**src/rtl/ava_vram_arbiter.sv**
```systemverilog
// ---------------------------------------------------------------------------
// ava_vram_arbiter
//
// Purpose:
//   Lets two requesters share one single-port synchronous framebuffer VRAM:
//   the pixel-fetch path (reads only) and the CPU bus port (reads and writes).
//   At most one access is granted per cycle. Grant priority comes from three
//   sources: a CPU starvation bound, pixel-FIFO urgency, and alternation.
//   Read data from the VRAM comes back one cycle after the read is granted.
//   It is steered to whichever requester issued that read.
//
// Ports:
//   clk            system clock, rising edge
//   reset          asynchronous, active-low reset (0 = in reset)
//   pix_req_*      pixel read request (valid/addr), pix_req_ready = granted
//   pix_rsp_*      pixel read response (valid/data), 1 cycle after grant
//   fifo_level     pixel FIFO occupancy, drives urgency
//   cpu_req_*      CPU request (valid/we/addr/wdata), cpu_req_ready = granted
//   cpu_rsp_*      CPU read response (valid/rdata), reads only
//   mem_*          VRAM control/address/data, mem_rdata valid 1 cycle later
// ---------------------------------------------------------------------------
module ava_vram_arbiter #(
    parameter int ADDR_W       = 17,
    parameter int DATA_W       = 8,
    parameter int LEVEL_W      = 5,
    parameter int URGENT_LEVEL = 4,
    parameter int CPU_MAX_WAIT = 3
) (
    input  logic              clk,
    input  logic              reset,

    input  logic              pix_req_valid,
    input  logic [ADDR_W-1:0] pix_req_addr,
    output logic              pix_req_ready,
    output logic              pix_rsp_valid,
    output logic [DATA_W-1:0] pix_rsp_data,
    input  logic [LEVEL_W-1:0] fifo_level,

    input  logic              cpu_req_valid,
    input  logic              cpu_req_we,
    input  logic [ADDR_W-1:0] cpu_req_addr,
    input  logic [DATA_W-1:0] cpu_req_wdata,
    output logic              cpu_req_ready,
    output logic              cpu_rsp_valid,
    output logic [DATA_W-1:0] cpu_rsp_rdata,

    output logic              mem_en,
    output logic              mem_we,
    output logic [ADDR_W-1:0] mem_addr,
    output logic [DATA_W-1:0] mem_wdata,
    input  logic [DATA_W-1:0] mem_rdata
);

    // The counter must be able to hold CPU_MAX_WAIT itself. The guard keeps
    // the width legal for a degenerate bound of zero.
    localparam int WAIT_W = (CPU_MAX_WAIT > 0) ? $clog2(CPU_MAX_WAIT + 1) : 1;

    localparam logic [WAIT_W-1:0]  WAIT_MAX   = WAIT_W'(CPU_MAX_WAIT);
    localparam logic [LEVEL_W-1:0] URGENT_LVL = LEVEL_W'(URGENT_LEVEL);

    typedef enum logic {
        GRANT_PIX = 1'b0,
        GRANT_CPU = 1'b1
    } requester_t;

    requester_t        last_grant;
    logic [WAIT_W-1:0] cpu_wait_cnt;
    logic              pix_rsp_valid_q;
    logic              cpu_rsp_valid_q;

    logic              grant_pix;
    logic              grant_cpu;
    logic              pix_urgent;
    logic              cpu_starved;

    assign pix_urgent  = (fifo_level < URGENT_LVL);
    assign cpu_starved = (cpu_wait_cnt == WAIT_MAX);

    // Grant selection. Every grant is qualified by reset, so all
    // combinational outputs fall to zero while reset is held low, even if
    // requesters keep their valids high.
    always_comb begin
        grant_pix = 1'b0;
        grant_cpu = 1'b0;
        if (reset) begin
            if (pix_req_valid && cpu_req_valid) begin
                // Contested cycle: the starvation bound outranks urgency.
                // Urgency outranks plain alternation.
                if (cpu_starved) begin
                    grant_cpu = 1'b1;
                end else if (pix_urgent) begin
                    grant_pix = 1'b1;
                end else if (last_grant == GRANT_CPU) begin
                    grant_pix = 1'b1;
                end else begin
                    grant_cpu = 1'b1;
                end
            end else if (pix_req_valid) begin
                grant_pix = 1'b1;
            end else if (cpu_req_valid) begin
                grant_cpu = 1'b1;
            end
        end
    end

    assign pix_req_ready = grant_pix;
    assign cpu_req_ready = grant_cpu;

    // The VRAM port is driven straight from the granted request, so a grant
    // and its memory access happen in the same cycle. The port is driven
    // with zeros when nothing is granted.
    always_comb begin
        mem_en    = 1'b0;
        mem_we    = 1'b0;
        mem_addr  = '0;
        mem_wdata = '0;
        if (grant_cpu) begin
            mem_en    = 1'b1;
            mem_we    = cpu_req_we;
            mem_addr  = cpu_req_addr;
            mem_wdata = cpu_req_wdata;
        end else if (grant_pix) begin
            mem_en    = 1'b1;
            mem_addr  = pix_req_addr;
        end
    end

    // Arbitration history and the response pipeline.
    // Only one grant exists per cycle, so the two response valids can
    // never be high together. An asynchronous reset clears a pending
    // response, which discards a read that was granted in the cycle
    // before reset.
    always_ff @(posedge clk or negedge reset) begin
        if (!reset) begin
            last_grant      <= GRANT_CPU;
            cpu_wait_cnt    <= '0;
            pix_rsp_valid_q <= 1'b0;
            cpu_rsp_valid_q <= 1'b0;
        end else begin
            pix_rsp_valid_q <= grant_pix;
            cpu_rsp_valid_q <= grant_cpu && !cpu_req_we;

            if (grant_pix) begin
                last_grant <= GRANT_PIX;
            end else if (grant_cpu) begin
                last_grant <= GRANT_CPU;
            end

            // Count only the cycles where the CPU is waiting and loses to
            // the pixel path. The count saturates at the forcing bound.
            if (grant_cpu || !cpu_req_valid) begin
                cpu_wait_cnt <= '0;
            end else if (grant_pix && !cpu_starved) begin
                cpu_wait_cnt <= cpu_wait_cnt + WAIT_W'(1);
            end
        end
    end

    assign pix_rsp_valid = pix_rsp_valid_q;
    assign cpu_rsp_valid = cpu_rsp_valid_q;

    // Read data passes straight through from the VRAM. It is only
    // meaningful while the matching response valid is high.
    assign pix_rsp_data  = reset ? mem_rdata : '0;
    assign cpu_rsp_rdata = reset ? mem_rdata : '0;

endmodule

```
**config.mk**
```make
export PLATFORM = asap7
export DESIGN_NAME = ava_vram_arbiter
export DESIGN_NICKNAME = d
export VERILOG_FILES = /design/src/rtl/ava_vram_arbiter.sv
export SDC_FILE = /design/constraint.sdc
export NUM_CORES = 1
export LEC_CHECK = 0
export CORE_AREA = 0.5 0.5 5.3 5.5
export CORNER = BC
export DETAILED_ROUTE_END_ITERATION = 10
export DIE_AREA = 0 0 5.8 6
export DONT_BUFFER_PORTS = 1
export GPL_ROUTABILITY_DRIVEN = 0
export PLACE_DENSITY = 0.78
export SKIP_LAST_GASP = 1
export SYNTH_ARGS = -nofsm -noshare
export SYNTH_HDL_FRONTEND = slang
export SYNTH_SLANG_ARGS = --single-unit
```
**constraint.sdc**
```tcl
# times in ps, capacitances in fF
create_clock -name clk -period 170 [get_ports clk]
set_clock_uncertainty 5 [all_clocks]
set_input_delay 25.5 -clock clk [delete_from_list [all_inputs] [get_ports clk]]
set_output_delay 25.5 -clock clk [all_outputs]
set_load 10 [all_outputs]
```
==> metrics.csv, run 1 <==
stage,metric,value,unit
outcome,outcome,"finished, violations left",
outcome,failing checks,setup timing,
logic_synthesis,Yosys cell types,21,
global_routing,GR Overflow Total,0,
floorplan,initial core utilization,53.54,%
layout,Fillers,135,
clock_network,Clock Tree Root,BUFx2,
layout,Area Overhead vs Synth,27.00,%
power,worst vdd ir,7.308,mV
clock_network,CTS sink cnt,5,
sta,Worst Max-Slew Pin Slew,68.32,ps
power,Lkg Pwr,11.39,nW
layout,Final nets,187,
logic_synthesis,share of the synthesized area in the top cell type,19.10,%
clock_network,htree depth,1,
layout,"commonest non-fill, non-tap cells in the layout","26 x AND2x2, 15 x OA211x2, 10 x AND2x4, 10 x BUFx3, 10 x BUFx6f",
layout,"commonest non-fill, non-tap cell in the layout",AND2x2,
global_routing,vias in the first global route,1124,
job,Max-cap violations,0,
global_routing,first-pass GRT wire length,438,um
layout,design area,15.70,um2
routing,TritonRoute pass-1 iters,2,
floorplan,die width,5.800,um
power,pwr dens,19940,nW/um2
sta,setup-violating endpoint count in the final report,28,
setup_path,Worst Path Max Fanout,4,
logic_synthesis,commonest register cell after synthesis,DFFASRHQNx1,
logic_synthesis,Post-Syn Area,12.36,um2
logic_synthesis,Async SR Flop Fraction,100.0,%
floorplan,row cnt,18,
power,total power,0.3131,mW
setup_path,CP Data Required Time,140,ps
layout,share of cells above drive strength 1,76.19,%
clock_network,clock slew at the register clock pins of the worst setup and hold paths,9,ps
clock_network,Clock Latency Late Sink,26,ps
routing,wire per inst,1.796,um
logic_synthesis,Mean Syn Cell Area,0.1156,um2
routing,DRC Markers,0,
setup_path,Setup CP Type,reg -> out,
place,number of I/O port buffers,0,
sta,Worst slew margin,78.65,%
floorplan,Core ar.,23.09,um2
place,Placed Area,14.46,um2
sta,unrepaired setup endpoints after global routing,yes,
logic_synthesis,synthesis warning total,1,
logic_synthesis,Seq cells post-synth,5,
routing,antenna-violating nets left,0,
logic_synthesis,Synth area leaders,"AND2x2 19%, DFFASRHQNx1 15%, OA211x2 14%",
sta,setup ws final,-38.90,ps
setup_path,reg2reg setup slack,20,ps
floorplan,number of I/O pins,107,
global_routing,GRT Total Usage,9.841,%
routing,DRT iter0 DRCs,23,
clock_network,CTS buffer count,3,
logic_synthesis,sequential cell area fraction in the yosys report,15.33,%
logic_synthesis,leading area contributor after synthesis,AND2x2,
logic_synthesis,Synth Instances,107,
sta,achievable clock frequency,4787,MHz
global_routing,largest net degree at the start of global routing,17,
sta,fin crit share,122.9,%
routing,DR vias/cell,6.821,
setup_path,worst reg2reg endpoint,pix_rsp_valid,
setup_path,CP Launch Type,flop,
floorplan,die area,34.80,um2
layout,number of diodes,0,
clock_network,CTS tree,built,
setup_path,r2r startpoint,last_grant,
floorplan,Vert. Die Dim,6,um
setup_path,crit path capture type,output pin,
worst_hold_path,Hold Crit Class,in -> async,
routing,Total Wirelength,291,um
routing,DR vias,1105,
place,hpwl dp,237,um
sta,Max Slew Vio Count,0,
setup_path,critical path arrival,178,ps
sta,clock period minus worst slack,208.9,ps
setup_path,path depth of the worst reg2reg path,4,
clock_network,Clock Path Buffers,2,
sta,final hold violation count,0,
[stage by stage]
step                cells  setup slack [ps]  utilization [%]  hold slack (ps)  setup TNS [ps]
floorplan             111            -18.23                -           -5.292          -415.2
global placement      151            -8.079            62.63           -2.588          -95.64
detailed placement    151            -8.940            62.63           -3.047          -98.66
CTS                   159            -36.90            66.92            1.316          -875.8
global route          162            -43.77            67.99            2.127           -1126
finish                162            -38.90            67.99            3.326          -983.6
[cell usage after synthesis, types with 2 or more instances]
cell         count
AND2x2          27
AND2x4           9
AO21x1           7
AO21x2           8
AO32x1           2
BUFx2           13
BUFx6f           2
DFFASRHQNx1      5
INVx1            3
NOR2x1           2
OA211x2         15
OAI21x1          5
[power by group]
part           total (mW)  switching (mW)  internal (mW)
registers          0.0361         0.00194         0.0341
clock network      0.0494          0.0186         0.0308
logic               0.228           0.146         0.0815
[critical path: stages, from the launching register on]
cell and delay, ps:
DFFASRHQNx1 42, OA31x2 29, OAI21x1 25, INVx4 12
AO32x2 42
[routing by layer]
metal | wire (um) | vias up | GRT usage, %
M1 | - | 397 | -
M2 | 79 | 526 | 18.06
M3 | 130 | 110 | 18.37
M4 | 43 | 70 | 5.569
M5 | 37 | 2 | 6.710
M6 | 0 | 0 | 0.5848
M7 | 0 | - | 0
[how the worst max path moves through the flow]
stage,end,start,cells past startpoint
detailed placement,mem_addr[2],last_grant,5
finish,mem_addr[15],last_grant,4
CTS,mem_addr[2],last_grant,5
global route,mem_addr[15],last_grant,4
floorplan,mem_addr[10],cpu_wait_cnt[0],5
global placement,mem_addr[3],last_grant,5
[cell families (layout without fill, tap and decap cells)]
group | after synthesis | in the layout | share of synthesized area (%)
AND/OR/NAND/NOR | 40 | 40 | 33.14
other | 1 | 5 | 0.3538
AO/OA/AOI/OAI | 41 | 41 | 37.26
buffers and inverters | 20 | 35 | 13.92
flip-flops | 5 | 5 | 15.33
[layout make-up]
cell class                 instances  area [um2]  area share, %
multi-input combinational         81       8.806          56.08
sequential                         5       1.895          12.07
clock buffer                       4      0.2916          1.857
tap                               36       1.050          6.685
timing repair buffer              27       3.222          20.52
tie                                5      0.2187          1.393
inverter                           4      0.2187          1.393
[registers in the layout (all words and copies together) (netlist names)]
signal / flops
last_grant: 1
cpu_rsp_valid: 1
pix_rsp_valid: 1
cpu_wait_cnt: 2
[timing repair]
action | in CTS | in global routing
endpoints found under the hold margin | 8 | 1
endpoints found under the setup margin | 28 | 28
gates cloned | 0 | 1
setup buffers | 0 | 1
pin swaps | 6 | 5
hold buffers | 4 | 1
resized for setup | 7 | 1
(Power assumes the default switching activity.)
==> inputs of run 2 (changes only) <==
- ABC_AREA: not set -> 1
- CORE_AREA: 0.5 0.5 5.3 5.5 -> 0.5 0.5 5.7 5.9
- DIE_AREA: 0 0 5.8 6 -> 0 0 6.2 6.4
==> run 2 against run 1 <==
Against the previous run: the run still ends with setup timing unresolved; sequential share of layout area is 3.2 points lower; clock power hardly changed; first-iteration DRC count is 4.3% lower; critical path type unchanged; critical endpoint is now mem_addr[2]; largest cell class unchanged.
==> metrics.csv, run 2 <==
stage,metric,value,unit,change
floorplan,initial core utilization,55.18,%,+1.6 points
routing,wl on M2,90,um,+14%
layout,Fillers,133,,-1.5%
setup_path,CP Launch Type,flop,,
clock_network,CTS sink cnt,5,,unchanged
floorplan,row cnt,19,,+1
setup_path,r2r startpoint,cpu_wait_cnt[1],,
logic_synthesis,share of the synthesized area in the top cell type,18.78,%,-0.33 points
sta,setup ws final,-45.09,ps,-6.188 ps
setup_path,Worst path max stage delay,49,ps,+6 ps
setup_path,critical path arrival,185,ps,+6 ps
logic_synthesis,Synth Instances,125,,+17%
power,Lkg Pwr,14.67,nW,+29%
logic_synthesis,synth cell count leaders,"17 x AOI21x1, 17 x NAND3x1, 13 x INVx1",,
global_routing,largest net degree at the start of global routing,18,,+1
sta,final hold violation count,0,,unchanged
place,Placed Area,19.64,um2,+36%
layout,Area Overhead vs Synth,46.88,%,
global_routing,first-pass GRT wire length,507,um,+16%
routing,wire per inst,1.631,um,-9.2%
sta,setup-violating endpoint count in the final report,31,,+11%
sta,Max Slew Vio Count,0,,unchanged
routing,DRC Markers,0,,unchanged
sta,fin crit share,126.5,%,+3.6 points
logic_synthesis,Seq cells post-synth,5,,unchanged
sta,unrepaired setup endpoints after global routing,yes,,
clock_network,Clock Tree Root,BUFx2,,
sta,Hold Slack,0.4617,ps,-2.864 ps
layout,"commonest non-fill, non-tap cell in the layout",BUFx6f,,
routing,WL M4,51,um,+19%
layout,register area,1.895,um2,unchanged
clock_network,Clock Path Buffers,2,,unchanged
routing,TritonRoute pass-1 iters,2,,unchanged
outcome,outcome,"finished, violations left",,
outcome,failing checks,setup timing,,
power,worst vdd ir,10.49,mV,+44%
layout,Final nets,221,,+18%
place,number of I/O port buffers,0,,unchanged
routing,Total Wirelength,323,um,+11%
floorplan,number of I/O pins,107,,unchanged
floorplan,Vert. Die Dim,6.400,um,+6.7%
floorplan,Core ar.,26.32,um2,+14%
setup_path,CP Data Required Time,140,ps,about the same
clock_network,CTS tree,built,,
logic_synthesis,commonest register cell after synthesis,DFFASRHQNx1,,
clock_network,Clock Latency Late Sink,27,ps,about the same
layout,share of cells above drive strength 1,53.75,%,-22 points
routing,DRT iter0 DRCs,22,,-4.3%
job,Max-cap violations,0,,unchanged
sta,Worst Max-Slew Pin Slew,67.16,ps,-1.158 ps
routing,top sig layer,M5,,
logic_synthesis,Mean Syn Cell Area,0.1162,um2,+0.54%
setup_path,crit path capture type,output pin,,
global_routing,vias in the first global route,1291,,+15%
layout,Reg with most FFs,cpu_wait_cnt,,
logic_synthesis,Synth area leaders,"NAND3x1 19%, AOI21x1 14%, DFFASRHQNx1 13%",,
sta,Worst slew margin,79.01,%,+0.36 points
setup_path,Worst path slowest cell,DFFASRHQNx1,,
clock_network,CTS buffer count,3,,unchanged
logic_synthesis,sequential cell area fraction in the yosys report,13.05,%,-2.3 points
setup_path,"Cell Chain, Critical Path",NOR2x2 > NOR2x2 > INVx2 > OAI21x1 > BUFx6f > NAND2x1 > AOI21x1 > BUFx6f,,
clock_network,clock slew at the register clock pins of the worst setup and hold paths,9,ps,about the same
power,pwr dens,18150,nW/um2,-9.0%
routing,M3 wire len,150,um,+15%
sta,achievable clock frequency,4649,MHz,-2.9%
place,hpwl dp,268.2,um,+13%
layout,multi-input combinational cell area,11.61,um2,+32%
logic_synthesis,leading area contributor after synthesis,NAND3x1,,
layout,design area,21.33,um2,+36%
routing,antenna-violating nets left,0,,unchanged
layout,max reg flops,2,,unchanged
setup_path,Worst Path Max Fanout,7,,+3
setup_path,Setup CP Type,reg -> out,,
routing,DR vias,1198,,+8.4%
logic_synthesis,Post-Syn Area,14.52,um2,+17%
logic_synthesis,Yosys cell types,22,,+4.8%
layout,number of diodes,0,,unchanged
floorplan,die width,6.200,um,+6.9%
routing,DR vias/cell,6.051,,-11%
global_routing,GRT Total Usage,10.19,%,+0.35 points
logic_synthesis,synthesis warning total,1,,unchanged
layout,"commonest non-fill, non-tap cells in the layout","25 x BUFx6f, 17 x AOI21x1, 15 x NAND3x1",,
worst_hold_path,Hold Crit Class,in -> async,,
setup_path,Crit. Startpoint,cpu_wait_cnt[1],,
clock_network,htree depth,1,,unchanged
global_routing,GR Overflow Total,0,,unchanged
floorplan,die area,39.68,um2,+14%
logic_synthesis,Async SR Flop Fraction,100.0,%,unchanged
sta,clock period minus worst slack,215.1,ps,+6.188 ps
==> run 2: cell count changes after synthesis, sizes merged, moves of 11 or more <==
cell	change
INV	+11
NAND2	+17
OA211	-15
NAND3	+16
AND2	-26
AOI21	+17
AO21	-12
==> run 2: worst paths after layout <==
check / slack, ps / end / cells past startpoint
worst max-delay path: -45 / mem_addr[2] / 8
worst min-delay path: 0.5 / cpu_rsp_valid / 2
worst max register to register: -9 / last_grant / 9
worst min register to register: 48 / last_grant / 2
max in group asynchronous: 140 / last_grant / 2
min in group clk: 6 / pix_rsp_valid / 2
==> run 2: critical path: cells and delay by family (launching register included) <==
family | cells | cell delay (ps)
simple gates | 3 | 31
compound gates | 2 | 28
buf+inv | 3 | 45
flops | 1 | 49
==> run 2: kinds of logic (layout without fill, tap and decap cells) <==
group                  after synthesis  count (layout)  share of synthesized area (%)
and+or+nand+nor                     61              61                          51.00
DFF                                  5               5                          13.05
other                                1               5                         0.3012
buffers and inverters               33              64                          16.16
AOI/OAI and AO/OA                   25              25                          19.48
==> run 2: routing by layer <==
metal  global-route usage, %  vias to the layer above
M1                         -                      457
M4                     6.826                       50
M2                     17.84                      563
M5                     5.646                        0
M6                         0                        0
M7                         0                        -
M3                     19.98                      128
==> run 2: final cells by class <==
class,count,area share (%)
tie cells,5,1.025
flip-flops and latches,5,8.886
multi-input cells,86,54.41
inverters,15,3.623
well taps,38,5.195
repair buffers,45,25.50
clock buffers,4,1.367
==> run 2: report_power, final <==
group	switching (mW)	total (mW)	internal, mW
logic	0.176	0.283	0.106
registers	0.00821	0.0545	0.0463
clock network	0.0187	0.0495	0.0308
total	0.203	0.387	0.184
==> run 2: metrics by stage <==
step,util [%],TNS [ps],worst slack [ps],total power [mW],cells
global placement,74.63,-251.9,-16.15,0.3166,181
global route,81.05,-1259,-50.98,0.3977,198
floorplan,-,-622.4,-42.72,0.2817,129
CTS,80.33,-1054,-45.59,0.3876,195
finish,81.05,-1087,-45.09,0.3871,198
detailed placement,74.63,-308.2,-20.33,0.3203,181
==> run 2: what timing repair did <==
action,4_1_cts,5_1_grt
pin swaps,12,4
hold endpoints to repair,7,1
gates cloned,2,0
setup buffers,4,4
resized for setup,15,0
hold buffers,4,1
setup endpoints to repair,28,29
